## config.mk

```make
export PLATFORM = ihp-sg13g2
export DESIGN_NAME = combine_arbiter
export DESIGN_NICKNAME = d
export VERILOG_FILES = /design/src/rtl/combine_arbiter.sv
export SDC_FILE = /design/constraint.sdc
export NUM_CORES = 1
export LEC_CHECK = 0
export BUFFER_PORTS_ARGS = -buffer_cell sg13g2_buf_4
export CAP_MARGIN = 20
export CORE_ASPECT_RATIO = 1.75
export CORE_MARGIN = 20
export CORE_UTILIZATION = 40
export CTS_CLUSTER_DIAMETER = 50
export DETAILED_ROUTE_END_ITERATION = 10
export HOLD_SLACK_MARGIN = 0.15
export MAX_ROUTING_LAYER = Metal4
export PLACE_DENSITY_LB_ADDON = 0.15
export SYNTH_ARGS = -nofsm -noshare
export SYNTH_HDL_FRONTEND = slang
export SYNTH_SLANG_ARGS = --single-unit
```

## constraint.sdc

```tcl
create_clock -name clock -period 3.27 [get_ports clock]
set_input_delay 0.1635 -clock clock [delete_from_list [all_inputs] [get_ports clock]]
set_output_delay 0.1635 -clock clock [all_outputs]
set_load 0.05 [all_outputs]
```

## src/rtl/combine_arbiter.sv

```systemverilog
// Round-robin arbiter sharing one registered AND/OR unit; capture->gnt 1 cycle, res_valid 2 cycles, 3 cycles/txn.
// Result is held in RESP until res_ready; req is ignored while busy. Optional xfer_cnt under COMBINE_ARB_CNT_EN.
module combine_arbiter #(
  parameter int IDW   = 2,
  parameter int WIDTH = 8,
  localparam int NREQ = 2**IDW
) (
  input  logic                  clock,
  input  logic                  reset_n,
  input  logic [NREQ-1:0]       req,
  input  logic [NREQ-1:0]       op,
  input  logic [NREQ*WIDTH-1:0] a_in,
  input  logic [NREQ*WIDTH-1:0] b_in,
  output logic [NREQ-1:0]       gnt,
  output logic                  busy,
  output logic                  res_valid,
  output logic [WIDTH-1:0]      res_data,
  output logic [IDW-1:0]        res_id,
  input  logic                  res_ready
`ifdef COMBINE_ARB_CNT_EN
  ,
  output logic [15:0]           xfer_cnt
`endif
);

  typedef enum logic [1:0] {S_IDLE, S_EXEC, S_RESP} state_t;

  state_t             r_state;
  state_t             w_next;
  logic [IDW-1:0]     r_last_id;
  logic [WIDTH-1:0]   r_a;
  logic [WIDTH-1:0]   r_b;
  logic               r_op;
  logic               w_found;
  logic [IDW-1:0]     w_win;
  logic               w_capture;

  // Search starts just past the previous winner; k == NREQ wraps back onto it.
  always_comb begin
    w_found = 1'b0;
    w_win   = '0;
    for (int k = 1; k <= NREQ; k++) begin
      if (!w_found && req[r_last_id + IDW'(k)]) begin
        w_found = 1'b1;
        w_win   = r_last_id + IDW'(k);
      end
    end
  end

  assign w_capture = (r_state == S_IDLE) && w_found;
  assign busy      = (r_state != S_IDLE);
  assign res_valid = (r_state == S_RESP);

  always_ff @(posedge clock or negedge reset_n) begin
    if (!reset_n) r_state <= S_IDLE;
    else          r_state <= w_next;
  end

  always_comb begin
    w_next = r_state;
    case (r_state)
      S_IDLE:  if (w_capture) w_next = S_EXEC;
      S_EXEC:  w_next = S_RESP;
      S_RESP:  if (res_ready) w_next = S_IDLE;
      default: w_next = S_IDLE;
    endcase
  end

  always_ff @(posedge clock or negedge reset_n) begin
    if (!reset_n) begin
      gnt       <= '0;
      r_last_id <= '1;
      r_a       <= '0;
      r_b       <= '0;
      r_op      <= 1'b0;
      res_data  <= '0;
      res_id    <= '0;
    end else begin
      gnt <= '0;
      if (w_capture) begin
        gnt       <= {{(NREQ-1){1'b0}}, 1'b1} << w_win;
        r_a       <= a_in[w_win*WIDTH +: WIDTH];
        r_b       <= b_in[w_win*WIDTH +: WIDTH];
        r_op      <= op[w_win];
        r_last_id <= w_win;
      end
      // r_last_id doubles as the in-flight owner ID until the next capture.
      if (r_state == S_EXEC) begin
        res_data <= r_op ? (r_a | r_b) : (r_a & r_b);
        res_id   <= r_last_id;
      end
    end
  end

`ifdef COMBINE_ARB_CNT_EN
  always_ff @(posedge clock or negedge reset_n) begin
    if (!reset_n)
      xfer_cnt <= '0;
    else if (res_valid && res_ready && (xfer_cnt != 16'hFFFF))
      xfer_cnt <= xfer_cnt + 16'd1;
  end
`endif

endmodule

```

# [Word level (Yosys, flattened, before mapping)]
# Index checks and enable logic that the tools add are counted.
[word_totals] output_inout_bits=16 in_bits=75 register_bits=35
[op_classes] mux=23 magnitude_cmp=5 eq_ne=4 addsub=3 n_shift=3 n_reduce_logical=10 bitwise=2
[ops] op="variable part select 32 x 6 -> 8 bit" count=2
[ops] op="< comparator 2 x 3 -> 1 bit (second input constant)" count=5
[ops] op="2-to-1 mux 2 bit" count=6
[ops] op="binary-select mux 1 bit (select 2 bit)" count=5
[ops] op="2-to-1 mux 1 bit" count=9
[ops] op="bitwise AND 8 bit" count=1
[ops] op="2-to-1 mux 8 bit" count=1
[ops] op="OR 8 bit" count=1
[ops] op="one-hot mux 2 bit (3 select lines)" count=1
[ops] op="adder 2 bit (second input constant)" count=2
[ops] op="logical AND 1 bit" count=4
[ops] op="2-to-1 mux 4 bit" count=1
[ops] op="left shift 1 x 2 -> 4 bit (first input constant)" count=1
[ops] op="logical NOT 1 bit" count=3
[ops] op="adder 2 x 1 -> 2 bit (second input constant)" count=1
[ops] op="== test 2 x 1 -> 1 bit (second input constant)" count=1
[ops] op="== test 2 bit (second input constant)" count=1
[ops] op="logical NOT 2 bit" count=1
[ops] op="!= test 2 x 1 -> 1 bit (second input constant)" count=1
[ops] op="!= test 2 bit (second input constant)" count=1
[ops] op="AND reduction 2 bit" count=1
[ops] op="nonzero test 2 bit" count=1

# [Longest topological paths before layout]
# Gate-level depths: netlist (run 1).
[depth] depth_word=16 ltp_mapped=8 mapped_depth_nobuf=5

# [Worst setup path before layout (run 1)]
# No wires, ideal clock.
[synth_path] path_kind="register to register" startpoint="reg r_state[0]" endpoint="reg r_a[4]" arrival_ps=1052 path_slack_ps=2080 setup_time_ps=138 synth_period_minus_slack_ps=1190 t_required_ps=3132 stages_incl_launch_ff=7 n_path_buf=2 cell_sequence="dfrbpq_1 -> or2_1 -> a21oi_1 -> nor2b_1 -> buf_8 -> buf_8 -> a221oi_1"
[synth_via] elab_chain_len=2
[synth_rtl] item="start: declaration" line_no="28" source="state_t r_state;"
[synth_rtl] item="start signal: assignment" line_no="56" source="else r_state <= w_next;"
[synth_rtl] item="logical NOT 2 bit" line_no="50" source="assign w_capture = (r_state == S_IDLE) && w_found;"
[synth_rtl] item="logical AND 1 bit" line_no="50"
[synth_rtl] item="end signal: assignment" line_no="82" source="r_a <= a_in[w_win*WIDTH +: WIDTH];"
[synth_rtl] item="end: declaration" line_no="31" source="logic [WIDTH-1:0] r_a;"
# Every way passes these cells.
# A chain may end at the register's enable or synchronous reset.

# [Worst setup path after layout (run 1)]
[layout_path] startpoint="reg r_last_id[1]" endpoint="reg r_a[4]"
[layout_via] elab_chain_len=14 elab_cells_between_ends=27 cone_classes="add/sub: 3; shift: 1; mux: 16; reduce/logical: 7"
[layout_rtl] item="start: declaration" line_no="30" source="logic [IDW-1:0] r_last_id;"
[layout_rtl] item="start signal: assignment" line_no="85" source="r_last_id <= w_win;"
[layout_rtl] item="adder 2 x 1 -> 2 bit" line_no="43, 45"
[layout_rtl] item="binary-select mux 1 bit (select 2 bit)" line_no="43" source="if (!w_found && req[r_last_id + IDW'(k)]) begin"
[layout_rtl] item="2-to-1 mux 1 bit (implied by the code)" line_no="43"
[layout_rtl] item="2-to-1 mux 1 bit" line_no="43"
[layout_rtl] item="logical NOT 1 bit" line_no="43"
[layout_rtl] item="logical AND 1 bit" line_no="43"
[layout_rtl] item="2-to-1 mux 1 bit" line_no="43"
[layout_rtl] item="logical NOT 1 bit" line_no="43"
[layout_rtl] item="logical AND 1 bit" line_no="43"
[layout_rtl] item="2-to-1 mux 1 bit" line_no="43"
[layout_rtl] item="logical NOT 1 bit" line_no="43"
[layout_rtl] item="logical AND 1 bit" line_no="43"
[layout_rtl] item="2-to-1 mux 2 bit or 2-to-1 mux 1 bit (tied branches)" line_no="43"
[layout_rtl] item="variable part select 32 x 6 -> 8 bit or logical AND 1 bit (tied branches)" line_no="82, 50"
# Several ways; a longest one is shown, not always the timed one. The select of a mux whose other input is x is not followed.

==> results of run 1 <==
==> synth_stat cells <==
master | instances | area share (%)
a21o_1 | 8 | 2.5
nor3_1 | 8 | 1.8
nor2b_1 | 5 | 1.1
nand2_1 | 5 | 0.90
or2_1 | 2 | 0.45
nand2b_1 | 2 | 0.45
buf_16 | 3 | 3.4
nor2b_2 | 1 | 0.31
nand2_2 | 2 | 0.54
mux2_2 | 1 | 0.49
a21oi_1 | 11 | 2.5
buf_1 | 5 | 0.90
and3_1 | 34 | 11
dfrbpq_1 | 35 | 42
buf_4 | 4 | 1.4
and2_1 | 6 | 1.3
buf_8 | 11 | 6.4
a22oi_1 | 35 | 9.4
mux2_1 | 1 | 0.45
o21ai_1 | 3 | 0.67
a221oi_1 | 18 | 6.5
nor2_1 | 29 | 5.2
dlygate4sd1_1 | 1 | 0.36
==> state kept, by name, indices dropped and copies added, names as in the netlist <==
register / count
r_op: 1
res_id: 2
r_state: 2
res_data: 8
r_b: 8
r_last_id: 2
gnt: 4
r_a: 8
==> worst register-to-register path, delay by kind of cell, from the launching register on <==
family	cells	stage delay, ns
compound gates	4	0.48
buf+inv	5	0.80
mux	1	0.15
flops	1	0.22
==> path summary, 6_finish.rpt <==
kind / start / to / slack, ns / cells after the start
setup reg to reg: r_last_id[1] / r_a[4] / 1.49 / 10
setup / recovery: r_last_id[1] / r_a[4] / 1.49 / 10
hold reg to reg: res_id[1] / res_id[1] / 0.29 / 2
min in group asynchronous: reset_n / res_data[7] / 0.54 / 2
max in group asynchronous: reset_n / res_data[1] / 2.43 / 3
hold / removal: a_in[26] / r_a[2] / 0.17 / 3
==> stage by stage <==
step | cell area, um2 | hold WS (ns) | util, %
floorplan | 4050 | 0.2605 | -
global placement | 5120 | 0.2793 | 52.53
detailed placement | 5120 | 0.2797 | 52.53
CTS | 5294 | 0.1538 | 54.32
global route | 5311 | 0.1598 | 54.49
finish | 5311 | 0.1714 | 54.49
==> final cells by class <==
| type | count | area share (%) |
|---|---|---|
| Multi-Input combinational cell | 171 | 34.47 |
| Sequential cell | 35 | 32.29 |
| Timing Repair Buffer | 129 | 30.27 |
| Clock buffer | 9 | 2.460 |
| Clock inverter | 5 | 0.5125 |
==> per-layer routing <==
| metal | routed length (um) | part of all wire (%) | global-route usage (%) | vias to the layer above |
|---|---|---|---|---|
| Metal3 | 4412 | 45 | 11.13 | 22 |
| Metal4 | 108 | 1.1 | 0 | 0 |
| Metal1 | - | - | - | 1132 |
| Metal2 | 5228 | 54 | 17.73 | 998 |
| Metal5 | 0 | 0 | - | - |
==> logic make-up (layout without fill, tap and decap cells) <==
group | count (synthesis) | after routing | share of synthesized area [%]
AND/OR/NAND/NOR | 94 | 94 | 22.77
flip-flops | 35 | 35 | 42.35
multiplexers | 2 | 2 | 0.9412
buffers and inverters | 24 | 143 | 12.46
AO/OA/AOI/OAI | 75 | 75 | 21.48
==> power groups by stage <==
stage / registers [W] / clock network, W / logic (W)
floorplan: 0.00106 / 0 / 0.000614
finish: 0.000953 / 0.000202 / 0.000861
detailed placement: 0.000959 / 0 / 0.000858
global placement: 0.000956 / 0 / 0.000852
global route: 0.000973 / 0.000226 / 0.000951
CTS: 0.000954 / 0.000207 / 0.000867
==> reports/qor.csv, run 1 <==
stage,metric,value,unit
clock_network,"Clk Latency, worst-skew pair",0.22,ns
place,Setup WS pre-CTS,1.531,ns
critical_path,CP cell instances,buf_1 > mux2_2 > a22oi_1 > o21ai_1 > buf_1 > buf_1 > buf_1 > buf_1 > a22oi_1 > a221oi_1,
floorplanning,Die Height,173.1,um
pwr,Pleak,309.4,nW
place,Placed Instances,333,
sta,fin crit period,1.777,ns
sta,Max Transition Viols Final,0,
sta,RSZ-0062 raised after global routing,no,
sta,Slew @ Worst Pin,0.2995,ns
global_route,largest net degree at the start of global routing,9,
floorplanning,I/O Pins,91,
sta,PnR worst setup slack,1.493,ns
sta,Final Hold Viols,0,
detailed_routing,DR pass1 iterations,4,
clock_network,H-tree depth,3,
yosys,Mean Syn Cell Area,17.61,um2
floorplanning,Die W,116.1,um
final_layout,most frequent cells in the layout,"buf_4, buf_1, a22oi_1, dfrbpq_1, and3_1",
outcome,status,"complete, no violations",
sta,clk_skew,0.003978,ns
final_layout,non-filler instance count after layout,349,
hold_path,hold crit path type,in2reg,
pwr,P_int,0.001349,W
final_layout,number of diodes,0,
clock_network,CTS tree,done,
floorplanning,core area,9747,um2
final_layout,area of the multi-input gates,1831,um2
pwr,Power Density,379.6,nW/um2
global_route,first-pass GRT wire length,15520,um
detailed_routing,# DRC,0,
critical_path,crit path DAT,1.85,ns
final_layout,fill count,574,
place,Detailed Place HPWL,8166,um
critical_path,CP Capture Type,flop,
sta,Final period util,54.34,%
yosys,Syn Nets,305,
yosys,Post-Syn Area,4050,um2
critical_path,CP startpoint kind,flop,
global_route,vias in the first global route,2365,
yosys,sequential share of the synthesized area,42.35,%
floorplanning,Core Rows,34,
run,max_cap viols,0,
sta,endpoints failing setup,0,
floorplanning,Starting Density,41.55,%
final_layout,final net count,421,
place,routability cong.,0.6956,
floorplanning,full die area,20090,um2
detailed_routing,ANT nets after route,0,
detailed_routing,Routed WL per cell,27.93,um
pwr,part of the power in registers,47.3,%
critical_path,Top Family by Delay on Critical Path,buffers and inverters,
pwr,clock network power share,10.0,%
clock_network,hold_buf cts,1,
clock_network,post-CTS setup buffer count,0,
place,Buffers on Ports,90,
critical_path,crit path max-delay cell type,dfrbpq_1,
yosys,Mapped Cells,230,
sta,relative slew slack,88.05,%
detailed_routing,via count,2152,
yosys,Synthesis Warnings,1,
critical_path,Critical Path Max Stage Delay,0.22,ns
pwr,Sw Share,33.08,%
critical_path,worst path required time,3.35,ns
critical_path,CP max FO,6,
critical_path,Crit Path Class,reg2reg,
yosys,#FFs+latches synth,35,
final_layout,FF/Latch Area,1715,um2
detailed_routing,number of DRC violations after detailed-routing iteration 0,94,
clock_network,CTS resizes,0,
clock_network,Clock transition at path regs,0.04,ns
global_route,GRT Total Usage,9.770,%
yosys,distinct cell type count after synthesis,23,
global_route,initial antenna violation count,0,
critical_path,crit-path most repeated cell,buf_1,
sta,max-fanout violation count,0,
sta,f_max,562.8,MHz
global_route,GR Overflow Total,0,
detailed_routing,DRT Wirelength,9749,um
sta,setup TNS,0,ns
pwr,Comb power frac,42.7,%
final_layout,"most common cell after layout, fill and taps aside",buf_4,
final_layout,layout cell share with drive strength beyond 1,29.51,%
clock_network,CTS Buffer Depth,2,
clock_network,CTS Root Cell,buf_4,
pwr,Max rail drop VDD,2080,uV
pwr,switching power,0.0006670,W
floorplanning,Tapcells,0,
critical_path,WP buf/inv,5,
detailed_routing,via-per-instance ratio,6.166,
clock_network,total CTS buffers,9,
pwr,total power,0.002016,W
clock_network,Clock Sinks,35,
final_layout,synthesis-to-layout area growth,31.14,%
Note: power is estimated with default switching activity, not from simulation.
==> run 2: changes to the inputs <==
==> constraint.sdc (replaced) <==
create_clock -name clock -period 1.61 [get_ports clock]
set_input_delay 0.0805 -clock clock [delete_from_list [all_inputs] [get_ports clock]]
set_output_delay 0.0805 -clock clock [all_outputs]
set_load 0.05 [all_outputs]
==> reports/qor.csv, run 2 (synthesized netlist as in run 1, its figures left out) <==
stage,metric,value,unit,change
final_layout,fin area,6049,um2,+14%
sta,endpoints failing setup,0,,unchanged
detailed_routing,via-per-instance ratio,5.818,,-5.7%
run,max_cap viols,0,,unchanged
sta,Max Transition Viols Final,0,,unchanged
floorplanning,Core Rows,34,,unchanged
floorplanning,Starting Density,41.55,%,unchanged
floorplanning,full die area,20090,um2,unchanged
place,Buffers on Ports,90,,unchanged
sta,max-fanout violation count,0,,unchanged
final_layout,"most common cell after layout, fill and taps aside",buf_4,,
clock_network,total CTS buffers,9,,unchanged
final_layout,synthesis-to-layout area growth,49.37,%,
floorplanning,Die W,116.1,um,unchanged
detailed_routing,Routed WL per cell,27.07,um,-3.1%
floorplanning,Tapcells,0,,unchanged
final_layout,number of diodes,0,,unchanged
detailed_routing,via count,2298,,+6.8%
outcome,status,"complete, no violations",,
pwr,Pleak,287.0,nW,-7.2%
global_route,GRT Total Usage,10.42,%,+0.65 points
detailed_routing,DRT Wirelength,10690,um,+9.7%
clock_network,Clock transition at path regs,0.04,ns,about the same
hold_path,hold crit path type,in2reg,,
floorplanning,core area,9747,um2,unchanged
sta,Final Hold Viols,0,,unchanged
clock_network,"Clk Latency, worst-skew pair",0.22,ns,about the same
final_layout,non-filler instance count after layout,395,,+13%
clock_network,CTS Root Cell,buf_4,,
global_route,vias in the first global route,2432,,+2.8%
global_route,largest net degree at the start of global routing,9,,unchanged
critical_path,WP buf/inv,2,,-3
clock_network,CTS tree,done,,
sta,Min Hold Slack,0.1608,ns,-0.01064 ns
detailed_routing,Metal4 routed WL,215,um,+99%
critical_path,crit path DAT,1.60,ns,-0.25 ns
critical_path,CP max FO,8,,+2
global_route,initial antenna violation count,0,,unchanged
critical_path,crit-path most repeated cell,a22oi_1,,
critical_path,CP Capture Type,flop,,
clock_network,Clock Sinks,35,,unchanged
clock_network,H-tree depth,3,,unchanged
final_layout,most frequent cells in the layout,"buf_4, dlygate4sd3_1, buf_1",,
global_route,GR Overflow Total,0,,unchanged
sta,relative slew slack,88.92,%,+0.87 points
clock_network,CTS Buffer Depth,2,,unchanged
sta,setup TNS,0,ns,unchanged
hold_path,hold_sp,a_in[18],,
detailed_routing,Routed Metal2 length,5952,um,+14%
floorplanning,I/O Pins,91,,unchanged
place,routability cong.,0.7096,,+2.0%
critical_path,origin of the worst setup path,r_last_id[1],,
detailed_routing,# DRC,0,,unchanged
place,Detailed Place HPWL,8357,um,+2.3%
sta,Final period util,93.87,%,+40 points
global_route,first-pass GRT wire length,16420,um,+5.8%
critical_path,CP startpoint kind,flop,,
critical_path,Top Family by Delay on Critical Path,buffers and inverters,,
pwr,Power Density,704.0,nW/um2,+85%
place,Placed Instances,338,,+1.5%
place,placed cell area,5189,um2,+1.3%
sta,fin crit period,1.511,ns,-0.2654 ns
critical_path,Crit Path Class,reg2reg,,
sta,clk_skew,0.005524,ns,+0.001546 ns
detailed_routing,ANT nets after route,0,,unchanged
final_layout,final net count,467,,+11%
final_layout,Largest regs,"r_a (8), r_b (8), res_data (8)",,
floorplanning,Die Height,173.1,um,unchanged
sta,Slew @ Worst Pin,0.2777,ns,-0.02179 ns
critical_path,reg2reg start,r_last_id[1],,
detailed_routing,DR pass1 iterations,4,,unchanged
detailed_routing,number of DRC violations after detailed-routing iteration 0,110,,+17%
sta,f_max,661.7,MHz,+18%
final_layout,layout cell share with drive strength beyond 1,28.10,%,-1.4 points
critical_path,worst path required time,1.70,ns,-1.65 ns
pwr,Max rail drop VDD,6631,uV,+220%
critical_path,Critical Path Max Stage Delay,0.40,ns,+0.18 ns
critical_path,CP cell instances,mux2_2 > a22oi_1 > o21ai_1 > buf_4 > a22oi_1 > dlygate4sd3_1 > a221oi_1,,
sta,RSZ-0062 raised after global routing,no,,
detailed_routing,DR WL Metal3,4524,um,+2.5%
critical_path,crit path max-delay cell type,dlygate4sd3_1,,
run 2: cell types whose count changed in the layout (fill, tap and decap cells not counted), sizes merged:
cell / before / now
dlygate4sd3: 2 / 42
buf: 136 / 142
run 2: layout make-up:
type | count | area [um2]
Multi-Input combinational cell | 171 | 1836
Sequential cell | 35 | 1716
Fill cell | 502 | 3698
Timing Repair Buffer | 175 | 2339
Clock inverter | 5 | 27.22
Clock buffer | 9 | 130.6
run 2: stage by stage:
stage	util (%)	setup WS (ns)	total power, W
final	62.06	0.09864	0.004259
after global routing	62.06	0.01840	0.004519
after CTS	61.73	0.06660	0.004267
after detailed placement	53.24	0.2606	0.003743
after global placement	53.24	0.2826	0.003725
after floorplan	-	0.4197	0.003391
run 2: worst paths after layout:
check | endpoint | depth (start not counted) | slack, ns
min in group asynchronous | res_data[1] | 2 | 0.43
worst min register to register | res_id[0] | 2 | 0.29
worst min-delay path | r_a[2] | 4 | 0.16
worst max-delay path | r_a[3] | 7 | 0.1
worst max register to register | r_a[3] | 7 | 0.1
max in group asynchronous | r_a[1] | 4 | 0.73
run 2: per-layer routing:
metal / vias up / share of wire [%] / track usage [%]
Metal1: 1221 / - / -
Metal2: 1036 / 56 / 20.09
Metal5: - / 0 / -
Metal3: 41 / 42 / 10.92
Metal4: 0 / 2.0 / 0.09379
run 2: what timing repair did:
item | in CTS | in global routing
hold buffers | 41 | 1
hold endpoints to repair | 22 | 1
endpoints found under the setup margin | 0 | 2
gates resized for setup | 0 | 4
setup buffers | 0 | 1
run 2: worst min-delay path: stages:
cell,delay (ns)
buf_4,0.06
and3_1,0.07
a22oi_1,0.07
a221oi_1,0.07
run 2: power breakdown:
part           switching [W]  internal [W]
clock network       0.000201      0.000214
registers           0.000171       0.00176
logic                0.00101      0.000903
total                0.00138       0.00288
